[src/rtl/key_reset_conditioner.sv]
// key_reset_conditioner
//
// Front end between the DE1-SoC pushbuttons and the Nios/HPS system, all in
// the clk_clk domain:
//   - 2-flop synchronizer and per-key debouncer on the active-low KEY inputs,
//     with one-cycle press/release events
//   - stretched active-high system reset (KEY[3] and reset_reset)
//   - minimum-width active-low WiFi module reset (KEY[0] or software PIO)
//
// Ports:
//   clk_clk          in   system clock (50 MHz)
//   reset_reset      in   asynchronous active-high reset
//   key_n            in   raw pushbuttons, active-low, asynchronous
//   wifi_reset_n_in  in   software WiFi reset request, active-low, clk_clk domain
//   key_level        out  debounced key state, 1 = pressed
//   key_press        out  one-cycle pulse when a press is accepted
//   key_release      out  one-cycle pulse when a release is accepted
//   key_long         out  one-cycle long-press pulse (0 unless KEY_LONG_PRESS_EN)
//   sys_reset        out  stretched system reset, active-high, registered
//   wifi_rst_n       out  WiFi module reset, active-low, registered
//
// Build option: define KEY_LONG_PRESS_EN to build the per-key long-press
// counters (LONG_PRESS_CYCLES must then be >= 2). Without it key_long is 0.
//
// Reset FSM:
//   state   | meaning
//   STRETCH | sys_reset held while the hold counter runs to RESET_HOLD_CYCLES-1
//   RUN     | system running, sys_reset released
//   HELD    | KEY[3] pressed, sys_reset held until the key is released

module key_reset_conditioner #(
    parameter int NUM_KEYS          = 4,
    parameter int DEBOUNCE_CYCLES   = 1000000,
    parameter int RESET_HOLD_CYCLES = 16,
    parameter int WIFI_RST_CYCLES   = 500000,
    parameter int LONG_PRESS_CYCLES = 50000000
) (
    input  logic                clk_clk,
    input  logic                reset_reset,
    input  logic [NUM_KEYS-1:0] key_n,
    input  logic                wifi_reset_n_in,
    output logic [NUM_KEYS-1:0] key_level,
    output logic [NUM_KEYS-1:0] key_press,
    output logic [NUM_KEYS-1:0] key_release,
    output logic [NUM_KEYS-1:0] key_long,
    output logic                sys_reset,
    output logic                wifi_rst_n
);

    localparam int DB_W = $clog2(DEBOUNCE_CYCLES);
    localparam logic [DB_W-1:0] DB_LAST = DB_W'(DEBOUNCE_CYCLES - 1);
    localparam int HOLD_W = (RESET_HOLD_CYCLES > 1) ? $clog2(RESET_HOLD_CYCLES) : 1;
    localparam logic [HOLD_W-1:0] HOLD_LAST = HOLD_W'(RESET_HOLD_CYCLES - 1);
    localparam int WIFI_W = $clog2(WIFI_RST_CYCLES + 1);
    localparam logic [WIFI_W-1:0] WIFI_LOAD = WIFI_W'(WIFI_RST_CYCLES);

    typedef enum logic [1:0] {STRETCH, RUN, HELD} rst_state_t;

    logic [NUM_KEYS-1:0] sync_q1;
    logic [NUM_KEYS-1:0] sync_q2;
    logic [NUM_KEYS-1:0] stable;        // debounced raw polarity, 1 = released
    logic [NUM_KEYS-1:0] flip;
    logic [NUM_KEYS-1:0] stable_nxt;
    logic [DB_W-1:0]     db_cnt [NUM_KEYS];

    rst_state_t          state;
    rst_state_t          state_nxt;
    logic [HOLD_W-1:0]   hold_cnt;
    logic [HOLD_W-1:0]   hold_cnt_nxt;
    logic                key3_down;

    logic                wifi_req;
    logic [WIFI_W-1:0]   wifi_cnt;

    // ---------------------------------------------------------------- sync
    always_ff @(posedge clk_clk or posedge reset_reset) begin
        if (reset_reset) begin
            sync_q1 <= '1;
            sync_q2 <= '1;
        end else begin
            sync_q1 <= key_n;
            sync_q2 <= sync_q1;
        end
    end

    // ------------------------------------------------------------ debounce
    always_comb begin
        flip = '0;
        for (int i = 0; i < NUM_KEYS; i++) begin
            flip[i] = (sync_q2[i] != stable[i]) && (db_cnt[i] == DB_LAST);
        end
    end

    assign stable_nxt = stable ^ flip;

    always_ff @(posedge clk_clk or posedge reset_reset) begin
        if (reset_reset) begin
            stable      <= '1;
            key_press   <= '0;
            key_release <= '0;
            for (int i = 0; i < NUM_KEYS; i++) begin
                db_cnt[i] <= '0;
            end
        end else begin
            stable      <= stable_nxt;
            key_press   <= flip & stable;
            key_release <= flip & ~stable;
            for (int i = 0; i < NUM_KEYS; i++) begin
                if ((sync_q2[i] == stable[i]) || flip[i]) begin
                    db_cnt[i] <= '0;
                end else begin
                    db_cnt[i] <= db_cnt[i] + DB_W'(1);
                end
            end
        end
    end

    assign key_level = ~stable;

    // ----------------------------------------------------------- reset FSM
    // The FSM reacts to KEY[3] on the same edge the debouncer accepts it, so
    // the registered sys_reset (one cycle behind the state) rises the edge
    // after the key_press[3] cycle.
    assign key3_down = ~stable_nxt[3];

    always_comb begin
        state_nxt    = state;
        hold_cnt_nxt = hold_cnt;
        case (state)
            STRETCH: begin
                if (key3_down) begin
                    state_nxt    = HELD;
                    hold_cnt_nxt = '0;
                end else if (hold_cnt == HOLD_LAST) begin
                    state_nxt    = RUN;
                    hold_cnt_nxt = '0;
                end else begin
                    hold_cnt_nxt = hold_cnt + HOLD_W'(1);
                end
            end
            RUN: begin
                if (flip[3] && stable[3]) begin
                    state_nxt = HELD;
                end
            end
            HELD: begin
                if (!key3_down) begin
                    state_nxt    = STRETCH;
                    hold_cnt_nxt = '0;
                end
            end
            default: begin
                state_nxt    = STRETCH;
                hold_cnt_nxt = '0;
            end
        endcase
    end

    always_ff @(posedge clk_clk or posedge reset_reset) begin
        if (reset_reset) begin
            state     <= STRETCH;
            hold_cnt  <= '0;
            sys_reset <= 1'b1;
        end else begin
            state     <= state_nxt;
            hold_cnt  <= hold_cnt_nxt;
            sys_reset <= (state != RUN);
        end
    end

    // ---------------------------------------------------------- WiFi reset
    assign wifi_req = key_level[0] | ~wifi_reset_n_in;

    always_ff @(posedge clk_clk or posedge reset_reset) begin
        if (reset_reset) begin
            wifi_cnt   <= WIFI_LOAD;
            wifi_rst_n <= 1'b0;
        end else begin
            if (wifi_req) begin
                wifi_cnt <= WIFI_LOAD;
            end else if (wifi_cnt != '0) begin
                wifi_cnt <= wifi_cnt - WIFI_W'(1);
            end
            wifi_rst_n <= (wifi_cnt == '0) && !wifi_req;
        end
    end

    // ---------------------------------------------------------- long press
`ifdef KEY_LONG_PRESS_EN
    localparam int LP_W = $clog2(LONG_PRESS_CYCLES) + 1;
    localparam logic [LP_W-1:0] LP_MAX  = LP_W'(LONG_PRESS_CYCLES);
    // The pulse is registered on the edge the counter steps to LONG_PRESS_CYCLES-1.
    localparam logic [LP_W-1:0] LP_FIRE = LP_W'(LONG_PRESS_CYCLES - 2);

    logic [LP_W-1:0] lp_cnt [NUM_KEYS];

    always_ff @(posedge clk_clk or posedge reset_reset) begin
        if (reset_reset) begin
            key_long <= '0;
            for (int i = 0; i < NUM_KEYS; i++) begin
                lp_cnt[i] <= '0;
            end
        end else begin
            for (int i = 0; i < NUM_KEYS; i++) begin
                key_long[i] <= key_level[i] && (lp_cnt[i] == LP_FIRE);
                if (!key_level[i]) begin
                    lp_cnt[i] <= '0;
                end else if (lp_cnt[i] != LP_MAX) begin
                    lp_cnt[i] <= lp_cnt[i] + LP_W'(1);
                end
            end
        end
    end
`else
    assign key_long = '0;
`endif

endmodule

[config.mk]
export PLATFORM = ihp-sg13g2
export DESIGN_NAME = key_reset_conditioner
export DESIGN_NICKNAME = d
export VERILOG_FILES = /design/src/rtl/key_reset_conditioner.sv
export SDC_FILE = /design/constraint.sdc
export NUM_CORES = 1
export LEC_CHECK = 0
export ABC_AREA = 1
export BUFFER_PORTS_ARGS = -buffer_cell sg13g2_buf_1
export CAP_MARGIN = 20
export CORE_UTILIZATION = 55
export CTS_CLUSTER_SIZE = 6
export DETAILED_ROUTE_END_ITERATION = 7
export GPL_ROUTABILITY_DRIVEN = 0
export GPL_TIMING_DRIVEN = 1
export PLACE_DENSITY_LB_ADDON = 0.2
export SETUP_SLACK_MARGIN = 0.4
export SYNTH_ARGS = -nofsm -noshare
export SYNTH_HDL_FRONTEND = slang
export SYNTH_SLANG_ARGS = --single-unit
[constraint.sdc]
create_clock -name clk_clk -period 5.3 [get_ports clk_clk]
set_input_delay 0.265 -clock clk_clk [delete_from_list [all_inputs] [get_ports clk_clk]]
set_output_delay 0.265 -clock clk_clk [all_outputs]
set_load 0.01 [all_outputs]
==> results of run 1 <==
## logic make-up after synthesis
family / Yosys count / synth area share (%)
AND/OR/NAND/NOR: 347 / 29.5
buffers and inverters: 119 / 7.02
AO/OA/AOI/OAI: 26 / 2.27
XOR/XNOR: 9 / 1.26
other: 1 / 0.0698
flip-flops: 127 / 59.9
## routing by layer
layer	track usage (%)	vias up	share of wire (%)
Metal5	0	-	0
Metal4	0.0611	0	2.0
Metal2	17.5	1837	57
Metal1	-	2282	-
Metal3	10.3	60	41
## worst max-delay path by stage
| stage | from | to | slack (ns) | cells past startpoint |
|---|---|---|---|---|
| after detailed placement | wifi_cnt[0] | wifi_cnt[0] | 2.98 | 16 |
| after global placement | wifi_cnt[0] | wifi_cnt[2] | 3.12 | 16 |
| after floorplan | reset_reset | db_cnt[0] | 2.65 | 1 |
| final | wifi_cnt[0] | wifi_cnt[0] | 2.96 | 16 |
| after global routing | wifi_cnt[0] | wifi_cnt[0] | 2.76 | 16 |
| after CTS | wifi_cnt[0] | wifi_cnt[0] | 2.97 | 16 |
## through the flow
step / hold WS (ns) / area, µm² / setup slack (ns) / std cells / total power (µW)
floorplan: 0.184 / 10400 / 2.65 / 632 / 1370
global placement: 0.186 / 10700 / 3.12 / 671 / 1380
detailed placement: 0.184 / 10700 / 2.98 / 671 / 1380
CTS: 0.139 / 11600 / 2.97 / 725 / 2090
global route: 0.155 / 11600 / 2.76 / 725 / 2150
finish: 0.141 / 11600 / 2.96 / 725 / 2080
## sequential cells by signal, indices dropped and copies added (netlist names)
register	cells
db_cnt	80
wifi_cnt	19
hold_cnt	4
key_press	4
key_release	4
stable	4
sync_q1	4
sync_q2	4
state	2
sys_reset	1
wifi_rst_n	1
## final cells by class
type / instances / area share, %
Inverter: 108 / 5.20
Tie cell: 4 / 0.251
Timing Repair Buffer: 54 / 3.70
Clock buffer: 49 / 7.40
Sequential cell: 127 / 53.7
Multi-Input combinational cell: 382 / 29.7
Clock inverter: 1 / 0.0470
## where the power goes
group / switching, µW / internal [µW]
logic: 32.4 / 18.2
clock network: 264 / 447
registers: 5.34 / 1310
total: 302 / 1780
## placed cells by master (no fill, tap or decap)
cell,count
nand3b_1,2
nor4_2,4
nand2_2,8
inv_8,1
nand4_1,10
nor3_2,5
inv_1,107
o21ai_1,5
tielo,4
a21oi_1,21
xor2_1,6
nor2_1,114
nor2b_1,11
buf_4,33
dlygate4sd3_1,4
and3_1,2
nor2b_2,15
nor2_2,7
nand2b_2,2
nand2b_1,8
nor4_1,6
xnor2_1,3
buf_8,16
buf_1,50
inv_2,1
nand2_1,52
nand3_1,15
nor3_1,86
dfrbpq_1,127
## worst max-delay path: stages (launching register included)
cell      delay (ns)
dfrbpq_1        0.22
nor2_2          0.09
nand4_1         0.19
nor2_2          0.11
nand3_1         0.15
nor2_2          0.11
nand2b_2        0.08
nor2_2          0.08
nand2b_2        0.07
nor2_2          0.07
nand2_2         0.07
nor2_2          0.07
nand3_1         0.16
nand3b_1        0.38
inv_8           0.07
buf_1           0.22
nor2b_2         0.06
## cells in the mapped netlist (2+ instances only)
library cell,n
nor2_2,7
nor2_1,114
nand3b_1,2
nand4_1,10
dfrbpq_1,127
nor3_1,86
xor2_1,6
buf_1,8
nand2b_2,2
nor3_2,5
and3_1,2
a21oi_1,21
inv_1,106
xnor2_1,3
nor2b_1,11
nor4_1,6
nand2b_1,8
nand2_2,8
nor4_2,4
o21ai_1,5
nand2_1,52
nand3_1,15
nor2b_2,15
==> flow_summary.yaml, run 1 <==
detailed_routing:
  ant_nets: 0
  wire_per_inst_um: 19.0
  wl_metal4_um: 269
  route.detailed.drc: 0
  firstDrtPassIters: 4
  route.detailed.vias_per_inst: 5.76
  dr_total_vias: 4179
  drt-total-wl_um: 13800
  drt_iter0_markers: 183
  wl_metal2_um: 7910
  wl_metal3_um: 5580
cells_and_area:
  syn2layout_area_growth_pct: 11.4
  final_net_count: 733
  multiInputGateArea_um2: 3440
  fillers: 910
  seqCellArea_um2: 6220
  drive_gt1_share_pct: 12.7
  fin_util_pct: 64.0
  diodes: 0
critical_path:
  r2r_end: "wifi_cnt[0]"
  worstPathArrival_ns: 2.64
  worstPathRequired_ns: 5.60
  reg2reg_setup_slack_ns: 2.96
  rr_startpoint: "wifi_cnt[0]"
  critPathLaunchType: "register"
  crit_type: "reg -> reg"
  cp-end-kind: "register"
  critPathMaxFanout: 8
  reg2reg_depth: 16
clocking:
  htree_num_levels: 5
  cts_tree: "done"
  root_buffer: "buf_4"
  cts_hold_buf: 4
  clk_latency_ns: 0.42
  clock_sinks: 127
  cts_buffers: 49
  clk_pin_slew_ns: 0.04
  cts_resized: 0
  clockBufferDepth: 3
  cts_setup_buffers: 0
floorplanning:
  core_area_um2: 18100
  fp.dieW_um: 172
  pin_count: 25
  tapCellCount: 0
  die-area_um2: 29700
  start_util_pct: 57.4
  fp.dieH_um: 172
  fp-row-count: 35
grt:
  grt_pass1_wl_um: 24100
  grt_pass1_vias: 4283
  overflow: 0
  grt_max_degree: 17
  antenna_found_initial: 0
  grt_usage_pct: 6.78
synth:
  avgSynthCellArea_um2: 16.5
  synth_ff_type: "dfrbpq_1"
  synth_area_leaders: "dfrbpq_1, nor2_1, nor3_1"
  synthDistinctLibCells: 29
  syn_inst: 629
  seq_area_frac_synth_pct: 59.9
  yosys_warnings: 1
  yosysTopAreaCell: "dfrbpq_1"
  netlist_area_um2: 10400
  synth_top_area_share_pct: 59.9
  synth-seq-cells: 127
power:
  p_leak_uw: 0.463
  vdd_ir_drop_max_v: 0.00181
  power.density_nw_per_um2: 179
sta:
  fin_crit_ns: 2.34
  timing.fmax_mhz: 428
  final-hold-violation-count: 0
  report.final.slew_viol_count: 0
  finalClockSkew_ns: 0.00657
  drv_fanout: 1
  finalSetupTns_ns: 0
  tightestPinTransition_ns: 0.377
  slew_headroom_pct: 85.0
  grt_setup_unrepaired: "false"
  fin_crit_sh_pct: 44.1
  setup_viol: 0
worst_hold_path:
  holdPathStages: 5
  min_from: "wifi_reset_n_in"
  holdPathEnd: "wifi_cnt[13]"
  holdCritPathClass: "in -> reg"
placement:
  dp_hpwl_um: 9870
  portBuffers: 20
status:
  outcome: "finished with violations"
  violations: "fanout limit"
job:
  max_cap_viol_count: 0
Note: power is estimated with default switching activity, not from simulation.
==> inputs of run 2 (changes only) <==
==> constraint.sdc (replaced) <==
create_clock -name clk_clk -period 2.3 [get_ports clk_clk]
set_input_delay 0.115 -clock clk_clk [delete_from_list [all_inputs] [get_ports clk_clk]]
set_output_delay 0.115 -clock clk_clk [all_outputs]
set_load 0.01 [all_outputs]
==> flow_summary.yaml, run 2 (synthesis gave the netlist of run 1 again) <==
cells_and_area:
  drive_gt1_share_pct: 16.7
  reg_top3: "db_cnt x80, wifi_cnt x19"
  fin_util_pct: 67.9
  final_cell_area_um2: 12300
  fillers: 835
  final_common_cell: "dfrbpq_1"
  final_net_count: 803
  syn2layout_area_growth_pct: 18.2
  fin_cells: 795
  top_register: "db_cnt"
  final_cell_mix: "dfrbpq_1, nor2_1, inv_1, buf_1, nor3_1"
  largest_register_ffs: 80
  diodes: 0
grt:
  grt_pass1_vias: 4460
  busiest_layer: "Metal2"
  use_metal3_pct: 10.5
  grt_usage_pct: 7.07
  antenna_found_initial: 0
  grt_max_degree: 17
  grtUsagemetal4_pct: 0.214
  overflow: 0
  metal2_usage_pct: 18.5
  grt_pass1_wl_um: 25200
placement:
  dp_cells: 671
  portBuffers: 20
  dp_hpwl_um: 9890
  postPlaceCellArea_um2: 10700
sta:
  grt_setup_unrepaired: "true"
  tightestPinTransition_ns: 0.262
  setup_viol: 0
  fin_crit_sh_pct: 88.6
  finalClockSkew_ns: 0.00672
  final-hold-violation-count: 0
  fin_crit_ns: 2.04
  drv_fanout: 1
  finalSetupTns_ns: 0
  report.final.slew_viol_count: 0
  slew_headroom_pct: 89.6
  fin_hold_ws_ns: 0.154
  timing.fmax_mhz: 491
floorplanning:
  fp.dieW_um: 172
  start_util_pct: 57.4
  tapCellCount: 0
  core_area_um2: 18100
  pin_count: 25
  fp.dieH_um: 172
  die-area_um2: 29700
  fp-row-count: 35
critical_path:
  crit_type: "reg -> reg"
  critPathLaunchType: "register"
  cpPeakStageDelay_ns: 0.19
  worstPathRequired_ns: 2.60
  crit_chain: "nor2_2 -> nand4_1 -> buf_2 -> buf_1 -> buf_1 -> buf_1 -> buf_1 -> buf_2 -> buf_1 -> buf_1 -> buf_1 -> buf_1 -> buf_2 -> buf_2 -> buf_2 -> buf_1 -> buf_1 -> buf_1 -> buf_1 -> buf_2 -> a21oi_2 -> nor2b_2"
  cp_common_cell: "buf_1"
  cp-end-kind: "register"
  worstPathArrival_ns: 2.34
  slowest_stage: "dfrbpq_2"
  critPathBufInv: 18
  critPathMaxFanout: 3
  crit_family: "buffers and inverters"
clocking:
  htree_num_levels: 5
  clk_pin_slew_ns: 0.04
  clockBufferDepth: 3
  clock_sinks: 127
  cts_tree: "done"
  cts_buffers: 49
  clk_latency_ns: 0.42
  root_buffer: "buf_4"
power:
  vdd_ir_drop_max_v: 0.00387
  p_switching_uw: 720
  p_leak_uw: 0.437
  seq_power_share_pct: 62.7
  power.density_nw_per_um2: 394
  switching_share_pct: 14.9
  combPwrFrac_pct: 3.4
  clock_power_share_pct: 33.9
  intPower_uw: 4120
detailed_routing:
  wire_per_inst_um: 19.1
  dr_total_vias: 4474
  ant_nets: 0
  route.detailed.drc: 0
  drt-total-wl_um: 15200
  route.detailed.vias_per_inst: 5.63
  firstDrtPassIters: 4
  drt_iter0_markers: 172
worst_hold_path:
  holdCritPathClass: "in -> reg"
job:
  max_cap_viol_count: 0
status:
  violations: "fanout limit"
  outcome: "finished with violations"
[run 2: what timing repair did]
item | 4_1_cts | 5_1_grt
resized for setup | 1 | 38
hold buffers | 6 | 0
pin swaps | 2 | 26
hold endpoints to repair | 9 | 0
endpoints found under the setup margin | 18 | 37
setup buffers | 23 | 45
[run 2: layer usage]
metal / wire length, µm / up-vias
Metal1: - / 2424
Metal2: 8730 / 1972
Metal3: 5980 / 78
Metal4: 457 / 0
Metal5: 0 / -
[run 2: final timing paths]
kind	to	slack [ns]	depth (start not counted)	start
min in group asynchronous	wifi_cnt[16]	0.33	3	reset_reset
worst min register to register	sync_q2[2]	0.19	0	sync_q1[2]
worst max-delay path	wifi_cnt[4]	0.26	22	wifi_cnt[1]
worst max register to register	wifi_cnt[4]	0.26	22	wifi_cnt[1]
max in group asynchronous	key_press[3]	1.23	6	reset_reset
worst min-delay path	sync_q1[0]	0.15	3	key_n[0]
[run 2: final cells by class]
class | instances | area [µm²] | share of cell area (%)
clock inverters | 1 | 5.44 | 0.0443
repair buffers | 124 | 1040 | 8.43
multi-input cells | 382 | 3530 | 28.7
flip-flops and latches | 127 | 6230 | 50.7
clock buffers | 49 | 856 | 6.97
tie cells | 4 | 29.0 | 0.236
inverters | 108 | 604 | 4.92
[run 2: worst reg2reg max path, stage by stage, from the launching register on]
cell	delay, ns
dfrbpq_2	0.19
nor2_2	0.08
nand4_1	0.17
buf_2	0.13
buf_1	0.07
buf_1	0.07
buf_1	0.06
buf_1	0.06
buf_2	0.08
buf_1	0.07
buf_1	0.07
buf_1	0.07
buf_1	0.06
buf_2	0.07
buf_2	0.07
buf_2	0.07
buf_1	0.06
buf_1	0.07
buf_1	0.07
buf_1	0.06
buf_2	0.08
a21oi_2	0.06
nor2b_2	0.11
[run 2: power by group through the flow]
stage,sequential (µW),clock (µW),combinational (µW)
2_1_floorplan,3060,0,83.4
3_3_place_gp,3060,0,111
3_5_place_dp,3060,0,113
4_1_cts,3030,1660,143
5_1_grt,3030,1790,184
6_report,3040,1640,165
[run 2: per-stage QoR]
step	total power (µW)	worst slack, ns
2_1_floorplan	3150	0.585
3_3_place_gp	3170	0.253
3_5_place_dp	3180	0.136
4_1_cts	4840	0.402
5_1_grt	5010	0.158
6_report	4840	0.262
==> inputs of run 3 (changes only) <==
==> constraint.sdc (replaced) <==
create_clock -name clk_clk -period 2.4 [get_ports clk_clk]
set_input_delay 0.12 -clock clk_clk [delete_from_list [all_inputs] [get_ports clk_clk]]
set_output_delay 0.12 -clock clk_clk [all_outputs]
set_load 0.01 [all_outputs]
==> flow_summary.yaml, run 3 (synthesis gave the netlist of run 1 again) <==
power:
  vdd_ir_drop_max_v: 0.00577
  power.density_nw_per_um2: 385
  p_leak_uw: 0.440
  power_uw: 4590
sta:
  tightestPinTransition_ns: 0.232
  slew_headroom_pct: 90.7
  timing.fmax_mhz: 521
  report.final.slew_viol_count: 0
  fin_crit_sh_pct: 79.9
  fin_crit_ns: 1.92
  grt_setup_unrepaired: "false"
  setup_viol: 0
  drv_fanout: 1
  finalClockSkew_ns: 0.0135
  finalSetupTns_ns: 0
  final-hold-violation-count: 0
cells_and_area:
  final_net_count: 770
  reg_top3: "db_cnt x80, wifi_cnt x19"
  final_common_cell: "dfrbpq_1"
  fillers: 919
  top_register: "db_cnt"
  largest_register_ffs: 80
  diodes: 0
  final_cell_mix: "dfrbpq_1, nor2_1, inv_1, nor3_1, buf_1"
  syn2layout_area_growth_pct: 14.8
  drive_gt1_share_pct: 14.3
detailed_routing:
  wl_metal3_um: 5710
  route.detailed.vias_per_inst: 5.63
  highest_layer: "Metal4"
  route.detailed.drc: 0
  wl_metal2_um: 8470
  firstDrtPassIters: 4
  dr_total_vias: 4290
  drt_iter0_markers: 229
  ant_nets: 0
  wl_metal4_um: 175
  wire_per_inst_um: 18.8
  drt-total-wl_um: 14300
placement:
  portBuffers: 20
  dp_hpwl_um: 10100
critical_path:
  worstPathRequired_ns: 2.70
  critPathLaunchType: "register"
  reg2reg_setup_slack_ns: 0.48
  crit_type: "reg -> reg"
  critPathMaxFanout: 8
  worstPathArrival_ns: 2.22
  cp-end-kind: "register"
floorplanning:
  fp.dieW_um: 172
  fp.dieH_um: 172
  fp-row-count: 35
  die-area_um2: 29700
  pin_count: 25
  tapCellCount: 0
  core_area_um2: 18100
  start_util_pct: 57.4
grt:
  grt_max_degree: 17
  antenna_found_initial: 0
  grt_pass1_wl_um: 24300
  overflow: 0
  grt_pass1_vias: 4339
  grt_usage_pct: 6.82
clocking:
  clk_pin_slew_ns: 0.03
  clk_latency_ns: 0.43
  clock_sinks: 127
  cts_buffers: 49
  htree_num_levels: 5
  clockBufferDepth: 3
  root_buffer: "buf_4"
  cts_tree: "done"
status:
  violations: "fanout limit"
  outcome: "finished with violations"
job:
  max_cap_viol_count: 0
worst_hold_path:
  holdCritPathClass: "in -> async"
## run 3: cell count changes in the layout (fill, tap and decap cells not counted), sizes merged
cell and change:
buf -32, dlygate4sd3 -1
## run 3: final cells by class
class	count	area, µm²	area share, %
Clock inverter	1	5.44	0.0456
Multi-Input combinational cell	382	3480	29.1
Timing Repair Buffer	91	735	6.16
Clock buffer	49	856	7.18
Sequential cell	127	6230	52.2
Tie cell	4	29.0	0.243
Inverter	108	604	5.06
## run 3: through the flow
stage	hold WS, ns	setup slack [ns]	cells	cell area, µm²	util [%]
floorplan	0.171	0.685	632	10400	-
global placement	0.185	0.420	673	10700	59.0
detailed placement	0.188	0.352	673	10700	59.0
CTS	0.104	0.414	729	11600	64.3
global route	0.0875	0.325	762	11900	65.9
finish	0.102	0.482	762	11900	65.9
## run 3: per-layer routing
metal,up-vias,track usage [%]
Metal1,2357,-
Metal2,1899,18.1
Metal3,34,10.0
Metal4,0,0.0306
Metal5,-,0
## run 3: power by group
part           internal [µW]  total, µW  switching, µW
registers               2900       2910           12.6
logic                   43.6        118           74.5
clock network            988       1560            574
total                   3930       4590            661
## run 3: what timing repair did
action / 4_1_cts / 5_1_grt
hold buffers: 5 / 0
setup endpoints to repair: 13 / 33
gates resized for setup: 0 / 14
setup buffers: 1 / 33
pin swaps: 0 / 18
hold endpoints to repair: 6 / 0
## run 3: worst paths after layout
path,from,endpoint,depth (start not counted)
worst min-delay path,reset_reset,db_cnt[60],3
min in group clk_clk,key_n[1],sync_q1[1],3
worst max register to register,wifi_cnt[0],wifi_cnt[6],17
worst min register to register,sync_q1[2],sync_q2[2],0
max in group asynchronous,reset_reset,key_press[2],5
worst max-delay path,wifi_cnt[0],wifi_cnt[6],17
## run 3: worst max-delay path, stage by stage (launching register included)
cell	delay [ns]
dfrbpq_2	0.20
nor2_2	0.08
nand4_1	0.21
nor2_2	0.12
nand3_1	0.16
nor2_2	0.10
nand2b_2	0.07
nor2_2	0.08
nand2b_2	0.06
nor2_2	0.07
nand2_2	0.07
nor2_2	0.08
nand3_1	0.12
nand3b_1	0.13
buf_4	0.10
inv_8	0.03
buf_8	0.08
nor2b_2	0.03
